Note: the PDK is modified. The flow below ran on IHP SG13G2 with a modified .lib file, in which the cells' delays, pin capacitances and power were randomly rescaled. The results are therefore not those of the original IHP SG13G2. The other PDK files (.lef, .gds, wire RC) are unchanged.

File: src/rtl/scaled_fb_reader.sv
// rtl/scaled_fb_reader.sv - DDA-scaled framebuffer scan-out with latency-matched VGA timing
//
// Walks a SRC_W x SRC_H BRAM image and stretches it over a DST_W x DST_H
// visible area using exact fractional accumulators in both axes.
// Ports:
//   CLK, RESET                   pixel clock, synchronous active-high reset
//   ENABLE                       scan-out enable (low restarts the frame, blanks colour)
//   MODE                         0 grey, 1 RGB332, 2 test pattern, 3 inverted grey
//   VGA_HS_IN/VS_IN/VISIBLE_IN   raw timing from the VGA controller
//   BRAM_ADDR / BRAM_DOUT        registered read address / read data (RD_LAT later)
//   VGA_R/G/B                    registered colour
//   VGA_HS/VS/VISIBLE            timing delayed by RD_LAT+2 to line up with colour
module scaled_fb_reader #(
    parameter int   SRC_W    = 576,
    parameter int   SRC_H    = 378,
    parameter int   DST_W    = 800,
    parameter int   DST_H    = 600,
    parameter int   ADDR_W   = 18,
    parameter int   RD_LAT   = 1,
    parameter logic SYNC_POL = 1'b1
) (
    input  logic              CLK,
    input  logic              RESET,
    input  logic              ENABLE,
    input  logic [1:0]        MODE,
    input  logic              VGA_HS_IN,
    input  logic              VGA_VS_IN,
    input  logic              VGA_VISIBLE_IN,
    output logic [ADDR_W-1:0] BRAM_ADDR,
    input  logic [7:0]        BRAM_DOUT,
    output logic [7:0]        VGA_R,
    output logic [7:0]        VGA_G,
    output logic [7:0]        VGA_B,
    output logic              VGA_HS,
    output logic              VGA_VS,
    output logic              VGA_VISIBLE
);
    localparam int LAT    = RD_LAT + 2;
    localparam int SX_W   = (SRC_W > 1) ? $clog2(SRC_W) : 1;
    localparam int XACC_W = $clog2(DST_W) + 1;
    localparam int YACC_W = $clog2(DST_H) + 1;
    localparam int DX_W   = $clog2(DST_W + 1);
    localparam int DY_W   = $clog2(DST_H + 1);

    typedef struct packed {
        logic       blank;
        logic [7:0] test_r;
        logic [7:0] test_g;
    } tag_t;

    logic [SX_W-1:0]   sx;
    logic [XACC_W-1:0] xacc;
    logic [ADDR_W-1:0] line_base;
    logic [YACC_W-1:0] yacc;
    logic [DX_W-1:0]   dx;
    logic [DY_W-1:0]   dy;
    logic              prev_visible;

    logic              restart;
    logic              in_area;
    logic              issue;
    logic [XACC_W-1:0] xacc_sum;
    logic [YACC_W-1:0] yacc_sum;

    tag_t              tag_d [RD_LAT+1];
    logic [LAT-1:0]    hs_d;
    logic [LAT-1:0]    vs_d;
    logic [LAT-1:0]    vis_d;
    logic [7:0]        r_next, g_next, b_next;
    logic [7:0]        d;

    assign restart  = RESET || !ENABLE || (VGA_VS_IN == SYNC_POL);
    assign in_area  = (dx < DX_W'(DST_W)) && (dy < DY_W'(DST_H));
    assign issue    = !restart && VGA_VISIBLE_IN && in_area;
    assign xacc_sum = xacc + XACC_W'(SRC_W);
    assign yacc_sum = yacc + YACC_W'(SRC_H);

    // Scan position. The accumulators hold the fractional remainder of
    // x*SRC_W/DST_W (resp. y*SRC_H/DST_H); since SRC <= DST the integer part
    // advances by at most one per step.
    always_ff @(posedge CLK) begin
        prev_visible <= RESET ? 1'b0 : VGA_VISIBLE_IN;
        if (restart) begin
            sx        <= '0;
            xacc      <= '0;
            line_base <= '0;
            yacc      <= '0;
            dx        <= '0;
            dy        <= '0;
        end else if (VGA_VISIBLE_IN) begin
            // Stepping stops once the pixel leaves the area; dx then rests at DST_W.
            if (in_area) begin
                if (xacc_sum >= XACC_W'(DST_W)) begin
                    sx   <= sx + SX_W'(1);
                    xacc <= xacc_sum - XACC_W'(DST_W);
                end else begin
                    xacc <= xacc_sum;
                end
                dx <= dx + DX_W'(1);
            end
        end else if (prev_visible) begin
            sx   <= '0;
            xacc <= '0;
            dx   <= '0;
            if (dy < DY_W'(DST_H)) begin
                if (yacc_sum >= YACC_W'(DST_H)) begin
                    line_base <= line_base + ADDR_W'(SRC_W);
                    yacc      <= yacc_sum - YACC_W'(DST_H);
                end else begin
                    yacc <= yacc_sum;
                end
                dy <= dy + DY_W'(1);
            end
        end
    end

    // Address issue plus a per-pixel tag that rides alongside the BRAM read
    // so the colour stage sees blanking and test values for the same pixel.
    always_ff @(posedge CLK) begin
        if (RESET) begin
            BRAM_ADDR <= '0;
            for (int i = 0; i <= RD_LAT; i++) begin
                tag_d[i] <= '{blank: 1'b1, test_r: 8'd0, test_g: 8'd0};
            end
        end else begin
            if (issue) begin
                BRAM_ADDR <= line_base + ADDR_W'(sx);
            end
            tag_d[0] <= '{blank: !issue, test_r: 8'(sx), test_g: 8'(dy)};
            for (int i = 1; i <= RD_LAT; i++) begin
                tag_d[i] <= tag_d[i-1];
            end
        end
    end

    assign d = BRAM_DOUT;

    // ENABLE and MODE are taken at the colour stage, so a pixel already in
    // flight is blanked by ENABLE low and a MODE change applies immediately.
    always_comb begin
        r_next = 8'd0;
        g_next = 8'd0;
        b_next = 8'd0;
        if (ENABLE && !tag_d[RD_LAT].blank) begin
            case (MODE)
                2'd0: begin
                    r_next = d;
                    g_next = d;
                    b_next = d;
                end
                2'd1: begin
                    r_next = {d[7:5], d[7:5], d[7:6]};
                    g_next = {d[4:2], d[4:2], d[4:3]};
                    b_next = {d[1:0], d[1:0], d[1:0], d[1:0]};
                end
                2'd2: begin
                    r_next = tag_d[RD_LAT].test_r;
                    g_next = tag_d[RD_LAT].test_g;
                    b_next = 8'h80;
                end
                default: begin
                    r_next = ~d;
                    g_next = ~d;
                    b_next = ~d;
                end
            endcase
        end
    end

    always_ff @(posedge CLK) begin
        if (RESET) begin
            VGA_R <= 8'd0;
            VGA_G <= 8'd0;
            VGA_B <= 8'd0;
            hs_d  <= {LAT{~SYNC_POL}};
            vs_d  <= {LAT{~SYNC_POL}};
            vis_d <= '0;
        end else begin
            VGA_R <= r_next;
            VGA_G <= g_next;
            VGA_B <= b_next;
            hs_d  <= {hs_d[LAT-2:0], VGA_HS_IN};
            vs_d  <= {vs_d[LAT-2:0], VGA_VS_IN};
            vis_d <= {vis_d[LAT-2:0], VGA_VISIBLE_IN};
        end
    end

    assign VGA_HS      = hs_d[LAT-1];
    assign VGA_VS      = vs_d[LAT-1];
    assign VGA_VISIBLE = vis_d[LAT-1];
endmodule

File: config.mk
export PLATFORM = ihp-sg13g2
export DESIGN_NAME = scaled_fb_reader
export DESIGN_NICKNAME = d
export VERILOG_FILES = /design/src/rtl/scaled_fb_reader.sv
export SDC_FILE = /design/constraint.sdc
export NUM_CORES = 1
export LEC_CHECK = 0
export BUFFER_PORTS_ARGS = -buffer_cell sg13g2_buf_2
export CAP_MARGIN = 20
export CORE_UTILIZATION = 30
export DETAILED_ROUTE_END_ITERATION = 12
export LIB_FILES = /design/modified/sg13g2_stdcell_typ_1p20V_25C.lib
export PLACE_DENSITY_LB_ADDON = 0.2
export SLEW_MARGIN = 0
export SYNTH_ARGS = -nofsm -noshare
export SYNTH_HDL_FRONTEND = slang
export SYNTH_SLANG_ARGS = --single-unit
File: constraint.sdc
create_clock -name CLK -period 1.83 [get_ports CLK]
set_input_delay 0.4575 -clock CLK [delete_from_list [all_inputs] [get_ports CLK]]
set_output_delay 0.4575 -clock CLK [all_outputs]
set_load 0.05 [all_outputs]
File: ihp-sg13g2_excerpts/config.mk
# From ihp-sg13g2/config.mk (excerpt)
# The design's config.mk overrides what is set with ?=.
export DONT_USE_CELLS += \
sg13g2_lgcp_1 \
sg13g2_sighold \
sg13g2_slgcp_1 \
sg13g2_dfrbp_2
export CORE_MARGIN ?= 17.5
export PLACE_DENSITY ?= 0.65
export MIN_ROUTING_LAYER    ?= Metal2
export MAX_ROUTING_LAYER    ?= Metal5
File: ihp-sg13g2_excerpts/tech.lef
# From ihp-sg13g2/lef/sg13g2_tech.lef (excerpt)
LAYER Metal2
  TYPE ROUTING ;
  DIRECTION VERTICAL ;
  PITCH 0.48 ;
  WIDTH 0.20 ;
END Metal2
LAYER Metal3
  TYPE ROUTING ;
  DIRECTION HORIZONTAL ;
  PITCH 0.42 ;
  WIDTH 0.20 ;
END Metal3
LAYER Metal4
  TYPE ROUTING ;
  DIRECTION VERTICAL ;
  PITCH 0.48 ;
  WIDTH 0.20 ;
END Metal4
LAYER Metal5
  TYPE ROUTING ;
  DIRECTION HORIZONTAL ;
  PITCH 0.42 ;
  WIDTH 0.20 ;
END Metal5
# From ihp-sg13g2/lef/sg13g2_stdcell.lef (excerpt)
SITE CoreSite
  CLASS CORE ;
  SIZE 0.48 BY 3.78 ;
END CoreSite
File: ihp-sg13g2_excerpts/setRC.tcl
# From ihp-sg13g2/setRC.tcl (excerpt)
# kohm/um and pF/um, for estimates until the routed wires are extracted.
set_layer_rc -layer Metal2 -resistance 2.53519E-03 -capacitance 1.69121E-04
set_layer_rc -layer Metal3 -resistance 1.54329E-03 -capacitance 1.82832E-04
set_layer_rc -layer Metal4 -resistance 6.31424E-04 -capacitance 1.66454E-04
set_layer_rc -layer Metal5 -resistance 6.84051E-04 -capacitance 8.57431E-05
set_wire_rc -signal -resistance 2.07259E-03 -capacitance 1.73072E-04
set_wire_rc -clock -resistance 2.48603E-03 -capacitance 1.44812E-04
File: ihp-sg13g2_excerpts/modified/cells.lib
/* Modified .lib (not the original IHP SG13G2 values) */
/* Excerpt of the modified library that the flow read. It holds, for a selection of cell families,
   the type with the most total area after synthesis of the first run. It also covers part of the
   worst setup path after synthesis of the first run. Some of that path's arcs have their delay
   table, with only the index points near the path's slews and loads. Where several tables fit an
   arc's edges, the slowest sets its delay; tables that set no delay on this path are left out.
   Further tables are examples, with their first few index points only. Other cells, attributes and
   tables are omitted. */
/* /design/modified/sg13g2_stdcell_typ_1p20V_25C.lib (modified) */
library (sg13g2_stdcell_typ_1p20V_25C) {
  delay_model : table_lookup;
  capacitive_load_unit (1,pf);
  leakage_power_unit : "1pW";
  time_unit : "1ns";
  voltage_unit : "1V";
  nom_voltage : 1.2;
  power_lut_template (POWER_7x7ds1) {
    variable_1 : input_transition_time;
    variable_2 : total_output_net_capacitance;
  }
  lu_table_template (TIMING_DELAY_7x7ds1) {
    variable_1 : input_net_transition;
    variable_2 : total_output_net_capacitance;
  }
  power_lut_template (passive_POWER_7x1ds1) {
    variable_1 : input_transition_time;
  }
  cell (sg13g2_a21oi_1) {
    area : 9.072;
    cell_leakage_power : 90.4368;
    pin (Y) {
      direction : "output";
      function : "!((A1*A2)+B1)";
      timing () {
        related_pin : "A1";
        timing_sense : negative_unate;
        timing_type : combinational;
        cell_rise (TIMING_DELAY_7x7ds1) {
          index_1 ("0.0186, 0.0966, 0.174");
          index_2 ("0.001, 0.0234, 0.039");
          values ( \
            "0.0379973, 0.144749, 0.217676", \
            "0.0588447, 0.171041, 0.244311", \
            "0.0702566, 0.193146, 0.267349" \
          );
        }
      }
      internal_power () {
        related_pin : "B1";
        rise_power (POWER_7x7ds1) {
          index_1 ("0.0186, 0.0966");
          index_2 ("0.001, 0.0234, 0.039");
          values ( \
            "0.00231502, 0.00277691, 0.0027343", \
            "0.00225366, 0.00252001, 0.00256959" \
          );
        }
      }
    }
    pin (A1) {
      direction : "input";
      capacitance : 0.00310434;
      rise_capacitance : 0.0030755;
      fall_capacitance : 0.00313318;
    }
    pin (A2) {
      direction : "input";
      capacitance : 0.00314097;
      rise_capacitance : 0.00318869;
      fall_capacitance : 0.00309325;
    }
    pin (B1) {
      direction : "input";
      capacitance : 0.00296464;
      rise_capacitance : 0.00303726;
      fall_capacitance : 0.00289202;
    }
  }
  cell (sg13g2_and3_1) {
    area : 12.7008;
    cell_leakage_power : 54.2649;
    pin (X) {
      direction : "output";
      function : "(A*B*C)";
    }
    pin (A) {
      direction : "input";
      capacitance : 0.00245965;
      rise_capacitance : 0.00245274;
      fall_capacitance : 0.00246655;
    }
    pin (B) {
      direction : "input";
      capacitance : 0.00243898;
      rise_capacitance : 0.00247983;
      fall_capacitance : 0.00239812;
    }
    pin (C) {
      direction : "input";
      capacitance : 0.00244681;
      rise_capacitance : 0.00249931;
      fall_capacitance : 0.0023943;
    }
  }
  cell (sg13g2_and4_1) {
    area : 14.5152;
    pin (X) {
      direction : "output";
      function : "(A*B*C*D)";
      timing () {
        related_pin : "A";
        timing_sense : positive_unate;
        timing_type : combinational;
        cell_rise (TIMING_DELAY_7x7ds1) {
          index_1 ("0.0966, 0.174, 0.3294");
          index_2 ("0.001, 0.0234");
          values ( \
            "0.172632, 0.272896", \
            "0.20211, 0.303474", \
            "0.246614, 0.350395" \
          );
        }
      }
    }
    pin (A) {
      direction : "input";
      capacitance : 0.00229868;
      rise_capacitance : 0.00228571;
      fall_capacitance : 0.00231165;
    }
    pin (B) {
      direction : "input";
      capacitance : 0.00242092;
      rise_capacitance : 0.00245435;
      fall_capacitance : 0.00238747;
    }
    pin (C) {
      direction : "input";
      capacitance : 0.00241645;
      rise_capacitance : 0.00245892;
      fall_capacitance : 0.00237399;
    }
    pin (D) {
      direction : "input";
      capacitance : 0.00242418;
      rise_capacitance : 0.0024758;
      fall_capacitance : 0.00237254;
    }
  }
  cell (sg13g2_buf_1) {
    area : 7.2576;
    cell_leakage_power : 56.2617;
    pin (X) {
      direction : "output";
      function : "A";
    }
    pin (A) {
      direction : "input";
      capacitance : 0.00271607;
      rise_capacitance : 0.00275128;
      fall_capacitance : 0.00268086;
    }
  }
  cell (sg13g2_buf_4) {
    area : 14.5152;
    pin (X) {
      direction : "output";
      function : "A";
      timing () {
        related_pin : "A";
        timing_sense : positive_unate;
        timing_type : combinational;
        cell_fall (TIMING_DELAY_7x7ds1) {
          index_1 ("0.0186, 0.0966");
          index_2 ("0.001, 0.0936");
          values ( \
            "0.0493312, 0.10005", \
            "0.0788776, 0.130393" \
          );
        }
      }
    }
    pin (A) {
      direction : "input";
      capacitance : 0.00444258;
      rise_capacitance : 0.00463104;
      fall_capacitance : 0.00425413;
    }
  }
  cell (sg13g2_dfrbpq_1) {
    area : 48.9888;
    cell_leakage_power : 199.101;
    pin (Q) {
      direction : "output";
      function : "IQ";
      timing () {
        related_pin : "CLK";
        timing_sense : non_unate;
        timing_type : rising_edge;
        cell_rise (TIMING_DELAY_7x7ds1) {
          index_1 ("0.0186, 0.0966, 0.174");
          index_2 ("0.001, 0.0234");
          values ( \
            "0.176633, 0.250358", \
            "0.219088, 0.293463", \
            "0.248094, 0.322332" \
          );
        }
      }
    }
    pin (CLK) {
      direction : "input";
      capacitance : 0.00276968;
      rise_capacitance : 0.00296935;
      fall_capacitance : 0.00253673;
      internal_power () {
        rise_power (passive_POWER_7x1ds1) {
          index_1 ("0.0186, 0.0966");
          values ( \
            "0.0122619, 0.0118332" \
          );
        }
      }
    }
    pin (D) {
      direction : "input";
      capacitance : 0.00141962;
      rise_capacitance : 0.00140953;
      fall_capacitance : 0.00142972;
    }
    pin (RESET_B) {
      direction : "input";
      capacitance : 0.00508666;
      rise_capacitance : 0.00509659;
      fall_capacitance : 0.00507838;
    }
    ff (IQ,IQN) {
      clear : "RESET_B'";
      clocked_on : "CLK";
      next_state : "D";
    }
  }
  cell (sg13g2_inv_1) {
    area : 5.4432;
    cell_leakage_power : 31.5016;
    pin (Y) {
      direction : "output";
      function : "!(A)";
    }
    pin (A) {
      direction : "input";
      capacitance : 0.00309685;
      rise_capacitance : 0.00315274;
      fall_capacitance : 0.00304097;
    }
  }
  cell (sg13g2_inv_2) {
    area : 7.2576;
    pin (Y) {
      direction : "output";
      function : "!(A)";
      timing () {
        related_pin : "A";
        timing_sense : negative_unate;
        timing_type : combinational;
        cell_rise (TIMING_DELAY_7x7ds1) {
          index_1 ("0.0186, 0.0966");
          index_2 ("0.001, 0.0468, 0.078");
          values ( \
            "0.0205641, 0.0969474, 0.146681", \
            "0.038713, 0.145723, 0.197452" \
          );
        }
      }
    }
    pin (A) {
      direction : "input";
      capacitance : 0.00612887;
      rise_capacitance : 0.00623851;
      fall_capacitance : 0.00601922;
    }
  }
  cell (sg13g2_mux2_1) {
    area : 18.144;
    cell_leakage_power : 137.95;
    pin (X) {
      direction : "output";
      function : "(!S*A0)+(S*A1)";
      timing () {
        related_pin : "A0";
        timing_sense : positive_unate;
        timing_type : combinational;
        cell_rise (TIMING_DELAY_7x7ds1) {
          index_1 ("0.0186, 0.0966");
          index_2 ("0.001, 0.0234, 0.039");
          values ( \
            "0.0762072, 0.144328, 0.187146", \
            "0.110464, 0.178905, 0.221816" \
          );
        }
      }
    }
    pin (A0) {
      direction : "input";
      capacitance : 0.0035591;
      rise_capacitance : 0.00361345;
      fall_capacitance : 0.00350474;
    }
    pin (A1) {
      direction : "input";
      capacitance : 0.0036923;
      rise_capacitance : 0.00374643;
      fall_capacitance : 0.00363817;
    }
    pin (S) {
      direction : "input";
      capacitance : 0.0064644;
      rise_capacitance : 0.00652364;
      fall_capacitance : 0.00640516;
    }
  }
  cell (sg13g2_nand2_1) {
    area : 7.2576;
    cell_leakage_power : 38.1854;
    pin (Y) {
      direction : "output";
      function : "!(A*B)";
      timing () {
        related_pin : "A";
        timing_sense : negative_unate;
        timing_type : combinational;
        cell_fall (TIMING_DELAY_7x7ds1) {
          index_1 ("0.0186, 0.0966");
          index_2 ("0.001, 0.0234, 0.039");
          values ( \
            "0.0271344, 0.111728, 0.169095", \
            "0.0476381, 0.149039, 0.207159" \
          );
        }
      }
    }
    pin (A) {
      direction : "input";
      capacitance : 0.00328996;
      rise_capacitance : 0.00333751;
      fall_capacitance : 0.00324241;
    }
    pin (B) {
      direction : "input";
      capacitance : 0.00339506;
      rise_capacitance : 0.00352947;
      fall_capacitance : 0.00326063;
    }
  }
  cell (sg13g2_nor2_1) {
    area : 7.2576;
    cell_leakage_power : 53.071;
    pin (Y) {
      direction : "output";
      function : "!(A+B)";
      timing () {
        related_pin : "B";
        timing_sense : negative_unate;
        timing_type : combinational;
        cell_fall (TIMING_DELAY_7x7ds1) {
          index_1 ("0.0186, 0.0966");
          index_2 ("0.001, 0.0234, 0.039");
          values ( \
            "0.0236938, 0.0796398, 0.116868", \
            "0.0466522, 0.129363, 0.169766" \
          );
        }
      }
      internal_power () {
        related_pin : "B";
        rise_power (POWER_7x7ds1) {
          index_1 ("0.0186, 0.0966, 0.174");
          index_2 ("0.001, 0.0234");
          values ( \
            "0.00206115, 0.00244667", \
            "0.00198418, 0.00221294", \
            "0.00212636, 0.00219253" \
          );
        }
      }
    }
    pin (A) {
      direction : "input";
      capacitance : 0.0035576;
      rise_capacitance : 0.00352425;
      fall_capacitance : 0.00359094;
    }
    pin (B) {
      direction : "input";
      capacitance : 0.0034153;
      rise_capacitance : 0.00350154;
      fall_capacitance : 0.00332905;
    }
  }
  cell (sg13g2_o21ai_1) {
    area : 9.072;
    cell_leakage_power : 69.652;
    pin (Y) {
      direction : "output";
      function : "!((A1+A2)*B1)";
      timing () {
        related_pin : "A1";
        timing_sense : negative_unate;
        timing_type : combinational;
        cell_rise (TIMING_DELAY_7x7ds1) {
          index_1 ("0.0186, 0.0966");
          index_2 ("0.001, 0.0234, 0.039");
          values ( \
            "0.0755309, 0.252699, 0.374012", \
            "0.107744, 0.289316, 0.410949" \
          );
        }
      }
    }
    pin (A1) {
      direction : "input";
      capacitance : 0.0043493;
      rise_capacitance : 0.00446879;
      fall_capacitance : 0.00422981;
    }
    pin (A2) {
      direction : "input";
      capacitance : 0.00430937;
      rise_capacitance : 0.00455053;
      fall_capacitance : 0.00406822;
    }
    pin (B1) {
      direction : "input";
      capacitance : 0.00414042;
      rise_capacitance : 0.00425651;
      fall_capacitance : 0.00402434;
    }
  }
  cell (sg13g2_or2_1) {
    area : 9.072;
    cell_leakage_power : 83.8734;
    pin (X) {
      direction : "output";
      function : "(A+B)";
      timing () {
        related_pin : "A";
        timing_sense : positive_unate;
        timing_type : combinational;
        cell_rise (TIMING_DELAY_7x7ds1) {
          index_1 ("0.0186, 0.0966");
          index_2 ("0.001, 0.0234, 0.039");
          values ( \
            "0.060876, 0.132128, 0.179036", \
            "0.101013, 0.17283, 0.219795" \
          );
        }
      }
    }
    pin (A) {
      direction : "input";
      capacitance : 0.00298719;
      rise_capacitance : 0.00297575;
      fall_capacitance : 0.00299861;
    }
    pin (B) {
      direction : "input";
      capacitance : 0.00277952;
      rise_capacitance : 0.00284224;
      fall_capacitance : 0.00271678;
    }
  }
  cell (sg13g2_tiehi) {
    area : 7.2576;
    cell_leakage_power : 41.8076;
    pin (L_HI) {
      direction : "output";
      function : "1";
    }
  }
  cell (sg13g2_xnor2_1) {
    area : 14.5152;
    cell_leakage_power : 142.18;
    pin (Y) {
      direction : "output";
      function : "!(A^B)";
      timing () {
        related_pin : "B";
        timing_sense : positive_unate;
        timing_type : combinational;
        when : "A";
        cell_rise (TIMING_DELAY_7x7ds1) {
          index_1 ("0.0186, 0.0966");
          index_2 ("0.001, 0.0234, 0.039");
          values ( \
            "0.0456082, 0.0903803, 0.119062", \
            "0.0672218, 0.113004, 0.141952" \
          );
        }
      }
    }
    pin (A) {
      direction : "input";
      capacitance : 0.00590288;
      rise_capacitance : 0.00593773;
      fall_capacitance : 0.00586803;
    }
    pin (B) {
      direction : "input";
      capacitance : 0.00534273;
      rise_capacitance : 0.00536509;
      fall_capacitance : 0.00532036;
    }
  }
}
# results with the modified .lib
# Word-level counts from Yosys, hierarchy flattened
# Memories as Yosys holds them, arrays and structs flattened.
# Index checks and enable logic that the tools add are counted.
[totals] register_bits=122 latch_bits=0 ram_bits=34 rom_bits=0 input_bits=16 output_inout_bits=45 wordCells=73 n_memories=1
[memory_table] name="tag_d" depth=2 word_bits=17 rd=2 rd_ports_with_merged_regs=0 write_ports=2 line_no="65" text="tag_t tag_d [RD_LAT+1];"
[classes] add_sub_neg=9 multipliers=0 n_div=0 magnitude_cmp=4 n_eq_ne=4 n_shift=0 n_mux=19 bitwise_logic=5 reduce_logical=17
[ops] op="$pmux W8 S3" count=3
[ops] op="$mux W10" count=6
[ops] op="$mux W11" count=5
[ops] op="$mux W17" count=2
[ops] op="$add A10 B1 Y10 const B" count=3
[ops] op="$ge A11 B10 Y1 const B" count=2
[ops] op="$sub A11 B10 Y11 const B" count=2
[ops] op="$lt A10 B10 Y1 const B" count=2
[ops] op="$add A18 B10 Y18" count=1
[ops] op="$add A18 B10 Y18 const B" count=1
[ops] op="$add A11 B10 Y11 const B" count=1
[ops] op="$add A11 B9 Y11 const B" count=1
[ops] op="$not A8 Y8" count=1
[ops] op="$reduce_and A3 Y1" count=2
[ops] op="$logic_and A1 B1 Y1" count=4
[ops] op="$logic_not A1 Y1" count=4
[ops] op="$ne A2 B1 Y1 const B" count=2
[ops] op="$reduce_and A4 Y1" count=1
[ops] op="$mux W1" count=3
[ops] op="$eq A2 B1 Y1 const B" count=1
[ops] op="$eq A2 B2 Y1 const B" count=1
[ops] op="$logic_not A2 Y1" count=1
[ops] op="$logic_or A1 B1 Y1" count=2
[ops] op="$not A1 Y1" count=2
[ops] op="other kinds (4)" count=5

# Depth between registers and ports, before layout
# Gate-level depths: netlist of the first run.
[logic_depth] depth_word=8 ltp_mapped=9 depth_no_buf=6

# Worst setup path after synthesis of the first run
# Ideal clock, no wire load.
[synth_path] path_kind="input port to flip-flop" from="in VGA_VISIBLE_IN" to="reg line_base[15]" setup_ns=0.140 arrival_time_ns=1.370 t_required_ns=1.690 path_slack_ns=0.320 stages=8 n_path_buf=2 path_cell_list="buf_4 -> inv_2 -> nand2_1 -> buf_2 -> nor4_2 -> and4_1 -> xnor2_1 -> nor2_1"
[synth_via] elab_chain_len=2
[synth_lines] item="from (decl)" line_no="28" text="input logic VGA_VISIBLE_IN,"
[synth_lines] item="$not A1 Y1 (no line)"
[synth_lines] item="$reduce_and A4 Y1 (no line)"
[synth_lines] item="to (signal assigned)" line_no="107" text="line_base <= line_base + ADDR_W'(SRC_W);"
[synth_lines] item="to (decl)" line_no="53" text="logic [ADDR_W-1:0] line_base;"
# Every way passes these cells.
# A chain may end at the register's enable or synchronous reset.

# Worst setup path in the final report of the first run
[layout_path] from="reg dy[7]" to="reg dx[9]"
[layout_via] elab_chain_len=4
[layout_lines] item="from (decl)" line_no="56" text="logic [DY_W-1:0] dy;"
[layout_lines] item="from (signal assigned)" line_no="112" text="dy <= dy + DY_W'(1);"
[layout_lines] item="$lt A10 B10 Y1" line_no="73" text="assign in_area = (dx < DX_W'(DST_W)) && (dy < DY_W'(DST_H));"
[layout_lines] item="$logic_and A1 B1 Y1" line_no="73"
[layout_lines] item="$ne A2 B1 Y1 (no line)"
[layout_lines] item="$reduce_and A2 Y1 (no line)"
[layout_lines] item="to (signal assigned)" line_no="99" text="dx <= dx + DX_W'(1);"
[layout_lines] item="to (decl)" line_no="55" text="logic [DX_W-1:0] dx;"
# Every way passes these cells.

# Use of the excerpt's cells after synthesis of the first run
[synth_cells_by_type] cell="dfrbpq_1" count=143 area_um2=7005.4
[synth_cells_by_type] cell="a21oi_1" count=69 area_um2=626.0
[synth_cells_by_type] cell="nor2_1" count=80 area_um2=580.6
[synth_cells_by_type] cell="nand2_1" count=70 area_um2=508.0
[synth_cells_by_type] cell="xnor2_1" count=33 area_um2=479.0
[synth_cells_by_type] cell="o21ai_1" count=35 area_um2=317.5
[synth_cells_by_type] cell="buf_1" count=41 area_um2=297.6
[synth_cells_by_type] cell="mux2_1" count=9 area_um2=163.3
[synth_cells_by_type] cell="and3_1" count=8 area_um2=101.6
[synth_cells_by_type] cell="buf_4" count=5 area_um2=72.6
[synth_cells_by_type] cell="inv_1" count=12 area_um2=65.3
[synth_cells_by_type] cell="and4_1" count=4 area_um2=58.1
[synth_cells_by_type] cell="or2_1" count=5 area_um2=45.4
[synth_cells_by_type] cell="inv_2" count=1 area_um2=7.3
[synth_cells_by_type] cell="tiehi" count=1 area_um2=7.3
[synth_cells_by_type] cell="types not in the excerpt (20)" count=194 area_um2=2093.7
[synth_cells_by_type] cell="all cells" count=710 area_um2=12428.5

# Worst setup path after synthesis of the first run, arc by arc
# Ideal clock, no wire load.
[synth_launch] path_kind="input port to flip-flop" input_arrival_ns=0.4575
[synth_arcs] cell="buf_4" arc="A -> X" edge_in_out="fall -> fall" in_slew_ns=0.0000 load_cap_pF=0.0253 arc_delay_ns=0.0556
[synth_arcs] cell="inv_2" arc="A -> Y" edge_in_out="fall -> rise" in_slew_ns=0.0265 load_cap_pF=0.0207 arc_delay_ns=0.0565
[synth_arcs] cell="nand2_1" arc="A -> Y" edge_in_out="rise -> fall" in_slew_ns=0.0574 load_cap_pF=0.0031 arc_delay_ns=0.0460
[synth_arcs] cell="buf_2" arc="A -> X" edge_in_out="fall -> fall" in_slew_ns=0.0338 load_cap_pF=0.0324 arc_delay_ns=0.0873
[synth_arcs] cell="nor4_2" arc="A -> Y" edge_in_out="fall -> rise" in_slew_ns=0.0485 load_cap_pF=0.0282 arc_delay_ns=0.3072
[synth_arcs] cell="and4_1" arc="A -> X" edge_in_out="rise -> rise" in_slew_ns=0.3176 load_cap_pF=0.0054 arc_delay_ns=0.2634
[synth_arcs] cell="xnor2_1" arc="B -> Y" edge_in_out="rise -> rise" in_slew_ns=0.0663 load_cap_pF=0.0035 arc_delay_ns=0.0639
[synth_arcs] cell="nor2_1" arc="B -> Y" edge_in_out="rise -> fall" in_slew_ns=0.0451 load_cap_pF=0.0014 arc_delay_ns=0.0327
[synth_capture] arrival_time_ns=1.3701 t_required_ns=1.6897 path_slack_ns=0.3196

# results with the modified .lib
==> results summary, run 1 <==
The max-fanout violation count came out at 1. In this run, the clock network consumes 36.9% of the power. 0 antenna diodes ended up in the layout. The placer's final routability congestion estimate is 0.4896. In the detailed route, the total length drawn on Metal4 is 318 um. The worst slew margin relative to its limit is 82.96%. The power density over the cells came out at 504.2 nW/um2. After floorplanning, the core was divided into 53 placement rows. The residual DRC count came out at 0.

The leakage power of the design came out at 1140 nW. The checks that failed: max-fanout violations. The routed length on Metal3 is 8758 um.

In this run, post-CTS hold repair placed 0 buffers. The tightest min-delay check is of the flop to flop type. The number of global-route vias before repair came out at 5205. The detailed-placement wirelength estimate came out at 15300 um.

The remaining global-route overflow is 0. The number of iterations in the first detailed-routing pass is 4. CTS saw 143 sinks.

The routed length per instance came out at 20.97 um. The height of the chip is 238.5 um. Grouping stages by cell kind, the critical path spends the most delay in compound AO/OA/AOI/OAI gates.

Across the run, the number of max-cap violations was 0. The net total in the final layout is 979. The worst setup path is launched from a flop.

The global-route wire length before repair came out at 32930 um. Global routing consumed, over all layers together, 4.902% of the routing resources. Clock latency on the worst-skew pair, taken at its later pin, is 0.31 ns. Post-CTS timing repair inserted 0 buffers for setup. The mean instance size in the synthesized netlist is 17.51 um2. The overall die area came out at 56900 um2. The data arrival at the endpoint of the critical path is 1.72 ns.

The peak supply drop is 5.172 mV. The first routing iteration left 180 violations. In this run the count of I/O pins placed on the die edge is 61. Timing would allow up to 0.6406 GHz. The number of buffers created by CTS is 49.

The part of the power in combinational logic is 2.6%. The signal on the critical path passes through nor3_2 > a221oi_1 > buf_1 > o21ai_1 > nor2b_1 > a21oi_1 > nor2_1. The synthesized area is 12430 um2. For this run, the leading register cell type out of synthesis is dfrbpq_1.

The fraction of post-synthesis cell area in the top cell type by area came out at 56.37%. By count the netlist is led by dfrbpq_1 (143), nor2_1 (80), nand2_1 (70). The count of mapped cells out of synthesis came out at 710. The Metal2 wire length is 11380 um. The highest layer touched by signal routing is Metal4. The floorplan step defined a core boundary enclosing 40680 um2. The hold violation count in the final report came out at 0. At the worst endpoint, the required time is 1.99 ns.

The most frequently used cell type in the post-synthesis netlist is dfrbpq_1. Counting flops and latches in the post-synthesis netlist gives 143. The depth of the CTS H-tree is 5. The root buffer cell chosen for the clock tree is buf_8. The number of warnings issued by yosys came out at 1.

The buffer and inverter count on the worst path is 1. Summed over all layers, the routed wires come to 20460 um. The internal power component came out at 6.477 mW. The final-report max-slew violation count came out at 0.

The share of total power in sequential cells came out at 60.5%. The horizontal extent of the die is 238.5 um. The worst hold slack after final layout came out at 0.2801 ns. The total of buffers placed on input and output ports is 60. The share of the clock period used by the worst path after layout came out at 85.31%. The largest net degree at the start of global routing is 17. The cell taking the most area after synthesis is dfrbpq_1.

The largest individual stage delay along the critical path comes from the cell o21ai_1. The total via count in the routed design is 5097. The setup skew after layout came out at 0.02168 ns.

The clock period minus final worst setup slack is 1.561 ns. The stage delay of the slowest cell on the critical path is 0.34 ns. The number of instances resized during post-cts repair came out at 0.

In this run the deepest clock path goes through 3 buffers. The net switching power came out at 1.354 mW. The number of well-tap cells placed came out at 0.

The flow ran to the end, but the final reports show violations. Setup repair after global routing left no endpoint under its margin. The proportion of synthesized chip area in sequential cells came out at 56.37%. The maximum fanout along the worst path came out at 6. The distinct cell type count of the synthesized netlist is 35. The number of endpoints failing setup at the final stage came out at 0. The setup total negative slack is 0 ns. The endpoint type of the worst setup path is a flop. The average via count per standard cell came out at 5.222. The share of final-layout standard cells stronger than drive strength 1 came out at 12.40%.

From synthesis to final layout, the design area changed by 24.99%. For this configuration, the core starts out at a cell density of 30.55%. The clock transition at the registers of the reported paths came out at 0.02 ns.

Ranked by total cell area, the synthesized netlist is headed by dfrbpq_1 (56%), a21oi_1 (5.0%), nor2_1 (4.7%). The worst setup path is of the flop to flop kind. The pin slew with the least headroom to its limit came out at 0.4273 ns. TritonCTS built the clock tree. Net switching is 17.29% of the power. The count of nets left with antenna violations after detail routing came out at 0. The initial antenna violation count came out at 0.
## final cells by class
class,instances,area [um2]
clock inverters,15,81.65
multi-input cells,501,4904
fillers,2576,25140
repair buffers,112,929.0
inverters,13,72.58
tie cells,143,1038
clock buffers,49,1504
flip-flops and latches,143,7005
## registers in the layout (all words and copies together) (netlist names), 8 cells and up
register and cells:
tag_d 34, BRAM_ADDR 18, line_base 12, dx 10
dy 10, sx 10, yacc 10, VGA_B 8
VGA_G 8, VGA_R 8
## cell usage in the layout (no fill, tap or decap), types with 3 or more instances in the layout
cell / n
nand4_1: 4
nor2b_1: 50
buf_8: 33
dfrbpq_1: 143
nor4_1: 3
a21oi_1: 69
buf_16: 16
inv_1: 27
a21o_1: 17
xnor2_1: 33
or2_1: 5
and4_1: 4
nand3_1: 21
and3_1: 8
xor2_1: 22
and2_1: 9
nor2_1: 80
tiehi: 143
nand3b_1: 5
o21ai_1: 35
buf_1: 48
nand2_1: 70
mux2_1: 9
nor3_1: 14
a221oi_1: 6
buf_2: 64
a22oi_1: 4
nand2b_1: 22
## worst paths after layout
check                             to                    start  slack [ns]  cells after the start
max               dx[9]$_SDFFE_PP0P_       dy[7]$_SDFFE_PP0P_        0.27                      7
min          tag_d[0][30]$_SDFF_PP0_  tag_d[0][13]$_SDFF_PP0_        0.28                      1
max reg2reg       dx[9]$_SDFFE_PP0P_       dy[7]$_SDFFE_PP0P_        0.27                      7
min reg2reg  tag_d[0][30]$_SDFF_PP0_  tag_d[0][13]$_SDFF_PP0_        0.28                      1
## power groups by stage
| stage | registers (mW) | clock network [mW] | logic (mW) |
|---|---|---|---|
| global placement | 4.77 | 0 | 0.203 |
| detailed placement | 4.77 | 0 | 0.202 |
| finish | 4.74 | 2.89 | 0.204 |
| CTS | 4.74 | 2.97 | 0.203 |
| global route | 4.74 | 3.13 | 0.232 |
| floorplan | 4.78 | 0 | 0.134 |
## cells by family (layout without fill, tap and decap cells)
kind of cell / count (synthesis) / in the layout / share of synthesized area, %
mux: 9 / 9 / 1.314
buf+inv: 65 / 189 / 4.117
compound gates: 131 / 131 / 10.38
flops: 143 / 143 / 56.37
xor+xnor: 55 / 55 / 6.423
simple gates: 306 / 306 / 21.34
other cells: 1 / 143 / 0.05839
## metrics by stage
step	utilization, %	instances	instance area, um2	power, mW	worst slack [ns]
finish	38.19	976	15530	7.833	0.2689
global route	38.19	976	15530	8.101	0.04734
global placement	34.29	912	13950	4.972	0.2238
detailed placement	34.29	912	13950	4.970	0.1919
floorplan	-	852	13460	4.915	0.3196
CTS	38.19	976	15530	7.912	0.2282
## metal layers
metal | vias to the layer above | track usage (%)
Metal5 | - | 0
Metal4 | 0 | 0
Metal3 | 60 | 7.755
Metal2 | 2185 | 12.33
Metal1 | 2852 | -
No activity file was read; power rests on OpenSTA's default activity.
==> run 2: changes to the inputs <==
Settings changed: PLACE_DENSITY set to 0.51, PLACE_DENSITY_LB_ADDON 0.2 to unset.
# results with the modified .lib
==> run 2 against run 1 <==
Effect of this change: wire length rose by 1.9%; critical path depth did not move; the flow still finishes with violations (max-fanout violations); highest routed layer unchanged; die area did not move; clock power barely moved; sequential power barely moved; sequential share of layout area barely moved; setup slack improved by 0.022 ns; largest power group unchanged; power rose by 0.40%; flip-flop and latch count did not move; cell area barely moved; count of clock-buffer cells in the layout did not move; global-route usage rose by 0.15 points.
==> results summary, run 2 (synthesized netlist as in run 1, its figures left out) <==
The number of antenna repair diodes is 0. The CTS sink count is 143. The fraction of Metal2 tracks used by global routing is 12.49%. The number of standard-cell rows in the floorplan came out at 53. The pin slew with the least headroom to its limit is 0.3924 ns. The count of nets left with antenna violations after detail routing came out at 0. Among cell families on the critical path, the largest total delay comes from compound AO/OA/AOI/OAI gates. The path with the worst hold slack has its endpoint at vis_d[2]$_SDFF_PP0_. The flow inserted 0 tap cells. The clock insertion delay at the later pin of the skew report came out at 0.31 ns. Setup repair after global routing left no endpoint under its margin. The total of buffers placed on input and output ports came out at 60. After global routing, the most crowded layer is Metal2.

The initial antenna violation count is 0. The hold violation count in the final report came out at 0. The detailed-placement wirelength estimate came out at 15440 um. Derived from the worst setup path, the maximum achievable clock frequency is 0.6496 GHz. The flip-flop count of the largest register, all copies and words added came out at 34. The total wire length after detailed routing came out at 20850 um.

The reported max-cap violation count came out at 0. The clock period minus final worst setup slack is 1.539 ns. Setup violations remaining at the end of the flow were counted as 0.

The worst hold-check path type is flop to flop. The residual DRC count is 0. The beginning of the worst hold path is vis_d[1]$_SDFF_PP0_. The max-fanout violation count came out at 1.

The worst-case register-to-register setup slack came out at 0.29 ns. Measured against its own limit, the worst slew margin works out to 84.35%. Relative to the synthesized area, the layout overhead comes to 25.11%. The critical path is of the flop to flop type.

Of the available clock period, the critical path in the final layout requires 84.12%. In the routed layout, each cell is associated on average with a via count of 5.266. The worst setup path is captured at a flop.

The DRC marker count from the first detailed-route iteration is 176. Summed over all failing endpoints, the final setup total negative slack is 0 ns. The congestion estimate from routability-driven global placement came to 0.4926.

The endpoint identified for the worst register-to-register timing path is dx[9]$_SDFFE_PP0P_. The number of instances resized during post-cts repair is 0. At the end of the flow, the number of nets in the layout was 980. tag_d holds more flip-flops than any other register. The horizontal extent of the die is 238.5 um.

The longest clock path from root to sink contains 3 buffers. TritonCTS built the clock tree. The number of buffers created by CTS is 49. The first global-routing pass estimated 34060 um of wire.

The routing usage on Metal4 came out at 0.06125%. The number of placed instances, taps included, is 913. The total via count in the routed design came out at 5145. The top cell types in the final layout, fill and taps aside, are dfrbpq_1 (143), tiehi (143), nor2_1 (80). STA puts the critical path data arrival time at 1.70 ns. The finished layout holds 977 standard cells, fillers aside. Together, buffers and inverters on the worst path number 1.

The die covers 56900 um2. The run finished, with violations left. The maximum fanout along the worst path is 6.

Global routing used 8.111% of the available Metal3 tracks. The filler cell count in the final layout is 2609. The largest net degree at the start of global routing is 17. The power density over the cells is 505.7 nW/um2. After routing the design area is 15550 um2. The multi-input gate area in the final layout is 4904 um2. In this run the post-CTS setup repair buffer count came out at 0.

The total area inside the core boundary comes to 40680 um2. The total overflow left after global routing is 0. The final reports fail on max-fanout violations. The number of cell instances on the worst register-to-register path came out at 7. The height of the chip came out at 238.5 um. On the final layout, the worst clock skew is 0.01149 ns. Among all stages on the critical path, the largest delay is contributed by o21ai_1. The depth of the worst hold-timing path is 1. The worst register-to-register path begins at dy[7]$_SDFFE_PP0P_. Cells fill 38.23% of the core in the end. In this design, the stage delay of the slowest critical-path cell is 0.36 ns. Hold repair after CTS inserted 0 buffers. The number of global-route vias before repair was 5305. Clock tree synthesis selected as its root buffer the cell buf_8.

The area used by sequential logic in the layout is 7005 um2. Walking the worst path, the cells encountered are nor3_2 > a221oi_1 > buf_1 > o21ai_1 > nor2b_1 > a21oi_1 > nor2_1. The share of final-layout standard cells stronger than drive strength 1 is 12.49%. The number of stages on the worst setup path is 7. Dividing the detail-routed wire length by the instance count gives 21.34 um.

61 I/O pins were placed. The final-report max-slew violation count came out at 0. The leakage power of the design is 1138 nW. The peak supply drop is 17.46 mV. The clock transition at the registers of the reported paths came out at 0.02 ns. The data required time at the worst endpoint is 1.99 ns. The depth of the CTS H-tree came out at 5. The worst hold slack after final layout is 0.2845 ns. STA classifies the critical path startpoint as a flop.

The global-route usage over all layers came out at 5.050%. In the final layout, the registers with the most flip-flops are tag_d x34, BRAM_ADDR x18, line_base x12. Summing all placed instances gives a cell area of 13960 um2. The initial standard-cell utilization of the core is 30.55%.

The pre-antenna-repair detailed-routing pass consisted of 4 iterations.
run 2: worst max-delay path by stage:
| stage | start | end | slack [ns] |
|---|---|---|---|
| after floorplan | VGA_VISIBLE_IN | line_base[15]$_SDFFE_PP0P_ | 0.32 |
| after global placement | VGA_VISIBLE_IN | line_base[8]$_SDFFE_PP0P_ | 0.14 |
| after detailed placement | VGA_VISIBLE_IN | line_base[8]$_SDFFE_PP0P_ | 0.13 |
| after CTS | dy[7]$_SDFFE_PP0P_ | dx[9]$_SDFFE_PP0P_ | 0.30 |
| after global routing | xacc[6]$_SDFFE_PP0P_ | sx[5]$_SDFFE_PP0P_ | 0.17 |
| final | dy[7]$_SDFFE_PP0P_ | dx[9]$_SDFFE_PP0P_ | 0.29 |
run 2: per-stage QoR:
stage                     power [mW]  setup slack [ns]
after floorplan                4.915            0.3196
after global placement         4.971            0.1448
after global routing           8.151            0.1743
after CTS                      7.940            0.3017
final                          7.864            0.2906
after detailed placement       4.971            0.1279
run 2: power by group:
part	switching (mW)	internal, mW	total [mW]
Sequential	0.00857	4.73	4.74
Combinational	0.156	0.0499	0.205
Clock	1.22	1.70	2.92
Total	1.39	6.48	7.86
run 2: layout make-up:
class                   count  share of cell area (%)
multi-input cells         501                   31.54
clock buffers              49                   9.673
tie cells                 143                   6.674
repair buffers            113                   6.068
flip-flops and latches    143                   45.05
inverters                  13                  0.4667
clock inverters            15                  0.5251
run 2: layer usage:
layer   vias up  wire length (um)
Metal1     2848                 -
Metal2     2222             11270
Metal3       75              9156
Metal4        0               428
Metal5        -                 0
